<file path="config.mk">
export PLATFORM = asap7
export DESIGN_NAME = seven_segment_to_binary
export DESIGN_NICKNAME = d
export VERILOG_FILES = /design/src/rtl/seg7_pkg.sv /design/src/rtl/segment_pattern_lookup.sv /design/src/rtl/seven_segment_to_binary.sv
export SDC_FILE = /design/constraint.sdc
export NUM_CORES = 1
export LEC_CHECK = 0
export BUFFER_PORTS_ARGS = -buffer_cell BUFx2_ASAP7_75t_R
export CAP_MARGIN = 15
export CORE_ASPECT_RATIO = 1.2
export CORE_MARGIN = 1.5
export CORE_UTILIZATION = 54
export CORNER = TC
export CTS_CLUSTER_SIZE = 30
export DETAILED_ROUTE_END_ITERATION = 6
export PLACE_DENSITY_LB_ADDON = 0.25
export SYNTH_ARGS = -nofsm -noshare
export SYNTH_HDL_FRONTEND = slang
export SYNTH_SLANG_ARGS = --single-unit
</file>
<file path="constraint.sdc">
# times in ps, capacitances in fF
create_clock -name i_Clk -period 330 [get_ports i_Clk]
set_input_delay 66 -clock i_Clk [delete_from_list [all_inputs] [get_ports i_Clk]]
set_output_delay 66 -clock i_Clk [all_outputs]
set_load 0.5 [all_outputs]
</file>
<file path="src/rtl/seg7_pkg.sv">
// -----------------------------------------------------------------------------
// seg7_pkg
// Shared seven-segment definitions used by the decoder and the existing encoder.
// Patterns are 7 bits {A,B,C,D,E,F,G}, A as MSB, 1 = segment lit.
//   SEG_0 .. SEG_F : the sixteen hex digit patterns
//   SEG_BLANK      : all segments off
//   state_t        : decoder FSM states
// -----------------------------------------------------------------------------
package seg7_pkg;

   localparam logic [6:0] SEG_0     = 7'h7E;
   localparam logic [6:0] SEG_1     = 7'h30;
   localparam logic [6:0] SEG_2     = 7'h6D;
   localparam logic [6:0] SEG_3     = 7'h79;
   localparam logic [6:0] SEG_4     = 7'h33;
   localparam logic [6:0] SEG_5     = 7'h5B;
   localparam logic [6:0] SEG_6     = 7'h5F;
   localparam logic [6:0] SEG_7     = 7'h70;
   localparam logic [6:0] SEG_8     = 7'h7F;
   localparam logic [6:0] SEG_9     = 7'h7B;
   localparam logic [6:0] SEG_A     = 7'h77;
   localparam logic [6:0] SEG_B     = 7'h1F;
   localparam logic [6:0] SEG_C     = 7'h4E;
   localparam logic [6:0] SEG_D     = 7'h3D;
   localparam logic [6:0] SEG_E     = 7'h4F;
   localparam logic [6:0] SEG_F     = 7'h47;
   localparam logic [6:0] SEG_BLANK = 7'h00;

   typedef enum logic [1:0] {
      ST_IDLE   = 2'd0,
      ST_SETTLE = 2'd1,
      ST_LOCKED = 2'd2
   } state_t;

endpackage

</file>
<file path="src/rtl/segment_pattern_lookup.sv">
// -----------------------------------------------------------------------------
// segment_pattern_lookup
// Purely combinational match of a 7-bit segment pattern against the sixteen
// hex digit patterns.
// Ports:
//   i_Pattern [6:0] : pattern {A..G}, 1 = lit
//   o_Hit           : 1 when the pattern is one of the sixteen digits
//   o_Digit   [3:0] : matched digit value (0 when o_Hit is low)
// Blank is not a hit; the caller distinguishes blank from illegal.
// -----------------------------------------------------------------------------
module segment_pattern_lookup
   import seg7_pkg::*;
(
   input  logic [6:0] i_Pattern,
   output logic       o_Hit,
   output logic [3:0] o_Digit
);

   always_comb begin
      o_Hit   = 1'b1;
      o_Digit = 4'h0;
      case (i_Pattern)
         SEG_0:   o_Digit = 4'h0;
         SEG_1:   o_Digit = 4'h1;
         SEG_2:   o_Digit = 4'h2;
         SEG_3:   o_Digit = 4'h3;
         SEG_4:   o_Digit = 4'h4;
         SEG_5:   o_Digit = 4'h5;
         SEG_6:   o_Digit = 4'h6;
         SEG_7:   o_Digit = 4'h7;
         SEG_8:   o_Digit = 4'h8;
         SEG_9:   o_Digit = 4'h9;
         SEG_A:   o_Digit = 4'hA;
         SEG_B:   o_Digit = 4'hB;
         SEG_C:   o_Digit = 4'hC;
         SEG_D:   o_Digit = 4'hD;
         SEG_E:   o_Digit = 4'hE;
         SEG_F:   o_Digit = 4'hF;
         default: o_Hit   = 1'b0;
      endcase
   end

endmodule

</file>
<file path="src/rtl/seven_segment_to_binary.sv">
// -----------------------------------------------------------------------------
// seven_segment_to_binary
// Decodes active-low seven-segment lines back into a hex digit, accepting a
// pattern only after it has been stable for STABLE_CYCLES registered samples.
// Parameter:
//   STABLE_CYCLES (1..255, default 4) : consecutive identical samples required
// Ports:
//   i_Clk, i_Reset (sync, active-high)
//   i_Segment_A..i_Segment_G : active-low segment lines
//   o_Binary_Num [3:0]       : last legally decoded digit
//   o_Valid                  : 1-cycle pulse on acceptance of a legal digit
//   o_Error                  : 1-cycle pulse on acceptance of an illegal pattern
//   o_Blank                  : level, high while the accepted pattern is blank
//   o_Dbg_State              : current FSM state, for observation only
//   o_Error_Count [7:0]      : saturating o_Error pulse count, present only
//                              when macro SEG_ERROR_COUNT_EN is defined
// Latency from a new input pattern to the output update is STABLE_CYCLES+2
// clocks: one to register, one to detect the change, STABLE_CYCLES-1 to count,
// one to register the outputs.
// -----------------------------------------------------------------------------
module seven_segment_to_binary
   import seg7_pkg::*;
#(
   parameter int unsigned STABLE_CYCLES = 4
)(
   input  logic       i_Clk,
   input  logic       i_Reset,
   input  logic       i_Segment_A,
   input  logic       i_Segment_B,
   input  logic       i_Segment_C,
   input  logic       i_Segment_D,
   input  logic       i_Segment_E,
   input  logic       i_Segment_F,
   input  logic       i_Segment_G,
   output logic [3:0] o_Binary_Num,
   output logic       o_Valid,
   output logic       o_Error,
   output logic       o_Blank,
   output state_t     o_Dbg_State
`ifdef SEG_ERROR_COUNT_EN
   ,
   output logic [7:0] o_Error_Count
`endif
);

   localparam logic [7:0] LAST_COUNT = 8'(STABLE_CYCLES - 1);

   logic [6:0] r_Pattern;
   logic [6:0] r_Prev_Pattern;
   logic       r_Primed;
   state_t     r_State;
   logic [7:0] r_Count;
   logic [3:0] r_Binary_Num;
   logic       r_Valid;
   logic       r_Error;
   logic       r_Blank;

   state_t     w_Next_State;
   logic [7:0] w_Next_Count;
   logic       w_Accept;
   logic       w_Changed;
   logic       w_Hit;
   logic [3:0] w_Digit;
   logic       w_Is_Blank;

   segment_pattern_lookup u_lookup (
      .i_Pattern (r_Pattern),
      .o_Hit     (w_Hit),
      .o_Digit   (w_Digit)
   );

   assign w_Changed  = (r_Pattern != r_Prev_Pattern);
   assign w_Is_Blank = (r_Pattern == SEG_BLANK);

   // Input capture. r_Primed marks that r_Pattern holds a real sample rather
   // than its reset value, so IDLE knows when the first sample is available.
   always_ff @(posedge i_Clk) begin
      if (i_Reset) begin
         r_Pattern      <= 7'h00;
         r_Prev_Pattern <= 7'h00;
         r_Primed       <= 1'b0;
      end else begin
         r_Pattern      <= ~{i_Segment_A, i_Segment_B, i_Segment_C, i_Segment_D,
                             i_Segment_E, i_Segment_F, i_Segment_G};
         r_Prev_Pattern <= r_Pattern;
         r_Primed       <= 1'b1;
      end
   end

   // FSM state and stability counter
   always_ff @(posedge i_Clk) begin
      if (i_Reset) begin
         r_State <= ST_IDLE;
         r_Count <= 8'd0;
      end else begin
         r_State <= w_Next_State;
         r_Count <= w_Next_Count;
      end
   end

   always_comb begin
      w_Next_State = r_State;
      w_Next_Count = r_Count;
      w_Accept     = 1'b0;
      case (r_State)
         ST_IDLE: begin
            // The first real sample counts as a change, whatever its value.
            if (r_Primed) begin
               w_Next_State = ST_SETTLE;
               w_Next_Count = 8'd0;
            end
         end
         ST_SETTLE: begin
            if (w_Changed) begin
               w_Next_Count = 8'd0;
            end else if (r_Count >= LAST_COUNT) begin
               w_Accept     = 1'b1;
               w_Next_State = ST_LOCKED;
            end else begin
               // Only reached below LAST_COUNT, so the counter cannot wrap.
               w_Next_Count = r_Count + 8'd1;
            end
         end
         ST_LOCKED: begin
            if (w_Changed) begin
               w_Next_State = ST_SETTLE;
               w_Next_Count = 8'd0;
            end
         end
         default: begin
            w_Next_State = ST_IDLE;
            w_Next_Count = 8'd0;
         end
      endcase
   end

   // Output registers. Valid and error come from mutually exclusive branches.
   always_ff @(posedge i_Clk) begin
      if (i_Reset) begin
         r_Binary_Num <= 4'h0;
         r_Valid      <= 1'b0;
         r_Error      <= 1'b0;
         r_Blank      <= 1'b0;
      end else begin
         r_Valid <= 1'b0;
         r_Error <= 1'b0;
         if (w_Accept) begin
            if (w_Is_Blank) begin
               r_Blank <= 1'b1;
            end else if (w_Hit) begin
               r_Binary_Num <= w_Digit;
               r_Valid      <= 1'b1;
               r_Blank      <= 1'b0;
            end else begin
               r_Error <= 1'b1;
               r_Blank <= 1'b0;
            end
         end
      end
   end

`ifdef SEG_ERROR_COUNT_EN
   logic [7:0] r_Error_Count;

   // Steps on the same edge that raises o_Error, saturating at 255.
   always_ff @(posedge i_Clk) begin
      if (i_Reset) begin
         r_Error_Count <= 8'd0;
      end else if (w_Accept && !w_Is_Blank && !w_Hit && (r_Error_Count != 8'hFF)) begin
         r_Error_Count <= r_Error_Count + 8'd1;
      end
   end

   assign o_Error_Count = r_Error_Count;
`endif

   assign o_Binary_Num = r_Binary_Num;
   assign o_Valid      = r_Valid;
   assign o_Error      = r_Error;
   assign o_Blank      = r_Blank;
   assign o_Dbg_State  = r_State;

endmodule

</file>
==> results of run 1 <==
-- sequential cells by signal, summed over array words and instances, names as in the netlist --
name / cells
r_Count: 8
o_Valid: 1
r_Primed: 1
r_Prev_Pattern: 7
o_Error: 1
o_Dbg_State: 2
o_Blank: 1
r_Pattern: 7
o_Binary_Num: 4
-- metrics by stage --
step | total power, uW | hold slack (ps) | cell area (um2) | setup slack, ps | util (%)
6_report | 269 | 13.4 | 28.3 | 17.2 | 66.2
5_1_grt | 274 | 8.42 | 28.3 | 10.4 | 66.2
4_1_cts | 269 | 12.3 | 28.3 | 16.7 | 66.2
3_5_place_dp | 150 | 53.0 | 27.0 | 27.6 | 63.0
3_3_place_gp | 150 | 53.5 | 27.0 | 30.3 | 63.0
2_1_floorplan | 146 | 50.8 | 24.5 | 41.3 | -
-- per-layer routing --
layer / part of all wire, % / global-route usage, % / vias up
M1: - / - / 681
M2: 38 / 10.5 / 860
M3: 53 / 11.7 / 73
M4: 6.7 / 2.31 / 14
M5: 2.2 / 1.66 / 0
M6: 0 / 0 / 0
M7: 0 / 0 / -
-- Yosys cell counts (all sizes together), types with 2 or more instances --
library cell and n:
DFFHQN 32, INV 24, NOR2 20, BUF 12, OR3 12, OR4 9
AND3 8, AO21 7, NAND2 7, OA21 7, XOR2 7, AND2 6
AND4 5, AND5 4, OR5 4, AOI21 3, NOR3 3, OAI21 3
AOI211 2, AOI221 2, NAND3 2, OA211 2, OR2 2
-- how the worst min path moves through the flow --
stage                      startpoint           end
after global routing      i_Segment_B  r_Pattern[5]
after floorplan            r_Count[7]    r_Count[7]
final                     i_Segment_B  r_Pattern[5]
after detailed placement   r_Count[7]    r_Count[7]
after CTS                 i_Segment_B  r_Pattern[5]
after global placement     r_Count[7]    r_Count[7]
-- cell families (layout without fill, tap and decap cells) --
logic type	count (synthesis)	in the layout
buf+inv	36	58
simple gates	82	82
flops	32	32
compound gates	29	29
xor+xnor	8	8
-- power groups by stage --
| stage | combinational, uW | sequential [uW] | clock (uW) |
|---|---|---|---|
| 2_1_floorplan | 23.5 | 123 | 0 |
| 3_3_place_gp | 26.1 | 124 | 0 |
| 3_5_place_dp | 26.6 | 124 | 0 |
| 4_1_cts | 26.6 | 119 | 124 |
| 5_1_grt | 27.6 | 119 | 128 |
| 6_report | 26.6 | 119 | 124 |
-- final cells by class --
type                    count  area share (%)
multi-input cells         119            45.8
flip-flops and latches     32            32.9
repair buffers             26            7.36
well taps                  52            5.35
clock buffers               7            4.37
inverters                  24            3.86
clock inverters             1           0.360
-- critical path, stage by stage, from the launching register on --
cell      delay (ps)
DFFHQNx1          74
XOR2x2            37
OR4x1             43
OR5x1             79
INVx4             16
AND5x2            40
AOI221x1          17
==> flow_metrics.py, run 1 <==
metrics = {
    "yosys": {
        "seq_area_frac_synth_pct": 38.1,
        "synth_simple_gate_area_share_pct": 33.3,
        "async_flop_share_pct": 0,
        "ys_top_cells_by_area": "DFFHQNx1 38%, NOR2x1 7.1%, OR3x1 4.3%, INVx1 4.1%, XOR2x2 3.9%",
        "synth_comb_area_leader": "simple AND/OR/NAND/NOR gates",
        "synth_compound_area_share_pct": 14.3,
        "yosysUniqueCellTypes": 33,
        "avgSynthCellArea_um2": 0.131,
        "synth-main-ff-cell": "DFFHQNx1",
        "synth-seq-cells": 32,
        "synth-xor-area-share_pct": 5.30,
        "ys_warn_count": 1,
        "syn_area_um2": 24.5,
        "yosysTopAreaCell": "DFFHQNx1",
        "yosysTopAreaCellShare_pct": 38.1,
        "syn-num-nets": 196,
        "synth_cells": 187,
        "synth_adder_area_share_pct": 0,
    },
    "cells_and_area": {
        "area_growth_pct": 15.7,
        "drive_above_1_share_pct": 29.7,
        "final_cell_mix": "32 x DFFHQNx1, 23 x INVx1, 22 x BUFx2, 20 x NOR2x1, 12 x OR3x1",
        "layout_commonest_cell": "DFFHQNx1",
        "multi_input_area_um2": 13.0,
        "num-nets-final": 217,
        "regArea_um2": 9.33,
        "fillers": 221,
        "antenna_cells": 0,
        "final_cells": 261,
    },
    "sta": {
        "worst_pin_slew_ps": 77.6,
        "tns_ps": 0,
        "slew_headroom_pct": 75.8,
        "max_freq_mhz": 3200,
        "slew_viol_final": 0,
        "rsz0062_at_grt": "no",
        "min_period_over_period_pct": 94.8,
        "setup_viol": 0,
        "fin_skew_ps": 5.35,
        "fin_crit_ps": 313,
        "timing_hold_violations_final": 0,
    },
    "worst_setup_path": {
        "rr_endpoint": "o_Binary_Num[1]",
        "endpoint_kind": "flop",
        "reg2regPathDepth": 6,
        "required_ps": 378,
        "crit_arrival_ps": 361,
        "crit_fanout": 7,
        "cp-startpoint": "r_Pattern[6]",
        "worstSetupPathType": "flop to flop",
        "reg2reg_slack_ps": 17,
        "reg2reg_from": "r_Pattern[6]",
        "worst_setup_path_start_kind": "flop",
        "endpoint": "o_Binary_Num[1]",
    },
    "clock_tree": {
        "root_buffer": "BUFx2",
        "clock_latency_ps": 54,
        "htreeDepth": 2,
        "ctsResizeCount": 0,
        "hold_buffers": 0,
        "postCtsSetupBuffers": 0,
        "numCtsBuffers": 5,
        "clkTransAtPathRegs_ps": 38,
        "cts_tree": "done",
        "cts.sinks": 32,
        "clock_path_buffers": 2,
    },
    "routing": {
        "first_pass_iters": 2,
        "wire_per_inst_um": 1.54,
        "m3WireLength_um": 214,
        "wl_m4_um": 27,
        "routed_via_density": 6.24,
        "drt-initial-drc-count": 50,
        "drcViolationCount": 0,
        "wl_um": 402,
        "via_count": 1628,
        "wl_m2_um": 151,
        "drtAntennaViolNets": 0,
    },
    "global_routing": {
        "grt_first_pass_wirelength_um": 681,
        "groute.usage.overall_pct": 5.44,
        "grt_pass1_vias": 1601,
        "grt_overflow": 0,
        "grt_max_degree": 16,
    },
    "floorplanning": {
        "die_w_um": 9.15,
        "start_util_pct": 57.2,
        "die_h_um": 10.4,
        "io_pins": 18,
        "die_area_um2": 94.9,
        "coreArea_um2": 42.8,
        "rows": 26,
    },
    "place": {
        "dp.cells": 253,
        "io_buffers": 17,
        "dp_hpwl_um": 314,
        "gp_congestion": 0.526,
    },
    "pwr": {
        "power_density_nw_per_um2": 9500,
        "leakagePower_uw": 0.0243,
        "combPwrFrac_pct": 9.9,
        "intPower_uw": 205,
        "p_sw_share_pct": 23.8,
        "ir_drop_mv": 2.04,
        "pwr-share-clk_pct": 46.0,
        "p_switching_uw": 64.2,
        "power_frac_seq_pct": 44.1,
    },
    "job": {
        "maxCapViolations": 0,
    },
    "min_path": {
        "hold_path_class": "input port to flop",
        "holdPathStages": 2,
    },
    "run_status": {
        "status": "complete, no violations",
    },
}
No activity file was read; power rests on OpenSTA's default activity.
==> run 2: changes to the inputs <==
CTS_BUF_LIST = BUFx16f_ASAP7_75t_R   (was unset)
==> flow_metrics.py, run 2 (synthesized netlist as in run 1, its figures left out) <==
metrics = {
    "floorplanning": {
        "die_w_um": 9.15,
        "coreArea_um2": 42.8,
        "die_area_um2": 94.9,
        "start_util_pct": 57.2,
        "die_h_um": 10.4,
        "io_pins": 18,
        "rows": 26,
    },
    "clock_tree": {
        "root_buffer": "BUFx16f",
        "ctsResizeCount": 0,
        "hold_buffers": 0,
        "clock_path_buffers": 2,
        "htreeDepth": 2,
        "numCtsBuffers": 5,
        "clkTransAtPathRegs_ps": 11,
        "clock_latency_ps": 41,
        "cts.sinks": 32,
        "postCtsSetupBuffers": 0,
        "cts_tree": "done",
    },
    "cells_and_area": {
        "final_cell_mix": "32 x DFFHQNx1, 23 x INVx1, 20 x NOR2x1, 17 x BUFx2, 12 x OR3x1",
        "area_growth_pct": 19.8,
        "reg_top3": "r_Count x8, r_Pattern x7, r_Prev_Pattern x7",
        "drive_above_1_share_pct": 29.7,
        "antenna_cells": 0,
        "num-nets-final": 217,
        "layout_commonest_cell": "DFFHQNx1",
        "final_cells": 261,
        "fillers": 204,
        "largest_reg_flops": 8,
        "fin_area_um2": 29.3,
        "top_register": "r_Count",
    },
    "routing": {
        "wl_um": 408,
        "routed_via_density": 6.33,
        "drt-initial-drc-count": 34,
        "drtAntennaViolNets": 0,
        "first_pass_iters": 2,
        "wire_per_inst_um": 1.56,
        "drcViolationCount": 0,
        "via_count": 1653,
    },
    "global_routing": {
        "grt_overflow": 0,
        "grt_pass1_vias": 1609,
        "grt_max_degree": 16,
        "groute.usage.overall_pct": 5.53,
        "grt_first_pass_wirelength_um": 684,
    },
    "sta": {
        "fin_skew_ps": 3.08,
        "tns_ps": 0,
        "fin_crit_ps": 310,
        "setup_viol": 0,
        "slew_viol_final": 0,
        "slew_headroom_pct": 76.0,
        "timing_hold_violations_final": 0,
        "setup_slack_ps": 20.1,
        "worst_pin_slew_ps": 76.8,
        "max_freq_mhz": 3230,
        "min_period_over_period_pct": 93.9,
        "rsz0062_at_grt": "no",
    },
    "pwr": {
        "leakagePower_uw": 0.0261,
        "finalPower_uw": 353,
        "power_density_nw_per_um2": 12000,
        "ir_drop_mv": 3.41,
    },
    "place": {
        "dp.cells": 253,
        "gp_congestion": 0.526,
        "place_ws_ps": 27.6,
        "io_buffers": 17,
        "dp_hpwl_um": 314,
        "placed_area_um2": 27.0,
    },
    "worst_setup_path": {
        "endpoint_kind": "flop",
        "worst_setup_path_start_kind": "flop",
        "worstSetupPathType": "flop to flop",
        "crit_arrival_ps": 340,
        "crit_fanout": 7,
        "required_ps": 360,
    },
    "min_path": {
        "hold_path_class": "input port to flop",
    },
    "run_status": {
        "status": "complete, no violations",
    },
    "job": {
        "maxCapViolations": 0,
    },
}
-- run 2: cell types whose count changed in the layout (fill, tap and decap cells not counted) --
cell and delta:
BUFx16f +7, BUFx2 -5, BUFx24 -2
-- run 2: layer usage --
metal  part of all wire, %  wire, um  GRT usage [%]  vias to the layer above
M1                       -         -              -                      682
M2                      37       151           10.3                      876
M3                      54       220           11.9                       79
M4                     6.1        25           2.60                       16
M5                     2.5        10           1.92                        0
M6                       0         0              0                        0
M7                       0         0              0                        -
-- run 2: final timing paths --
kind | startpoint | endpoint | slack, ps | cells after the start
worst min-delay path | i_Segment_B | r_Pattern[5] | 34 | 2
worst max register to register | r_Pattern[6] | o_Binary_Num[1] | 20 | 6
worst min register to register | r_Count[7] | r_Count[7] | 54 | 1
worst max-delay path | r_Pattern[6] | o_Binary_Num[1] | 20 | 6
-- run 2: area by class of cell --
| cell class | count | area (um2) | share of cell area (%) |
|---|---|---|---|
| multi-input cells | 119 | 13.0 | 44.2 |
| inverters | 24 | 1.09 | 3.73 |
| well taps | 52 | 1.52 | 5.17 |
| repair buffers | 26 | 2.08 | 7.10 |
| clock buffers | 7 | 2.25 | 7.65 |
| clock inverters | 1 | 0.102 | 0.348 |
| flip-flops and latches | 32 | 9.33 | 31.8 |
-- run 2: where the power goes --
part	switching [uW]	leakage [uW]	internal, uW
Clock	57.2	0.00371	148
Sequential	3.01	0.00712	118
Combinational	14.6	0.0153	12.0
Total	74.8	0.0261	278
-- run 2: stage by stage --
stage	util, %	hold WS [ps]
floorplan	-	50.8
CTS	68.5	34.1
detailed placement	63.0	53.0
finish	68.5	34.1
global route	68.5	33.5
global placement	63.0	53.5
-- run 2: critical path: stages, from the launching register on --
cell and delay [ps]:
DFFHQNx1 66, XOR2x2 37, OR4x1 43, OR5x1 79, INVx4 16, AND5x2 40, AOI221x1 17
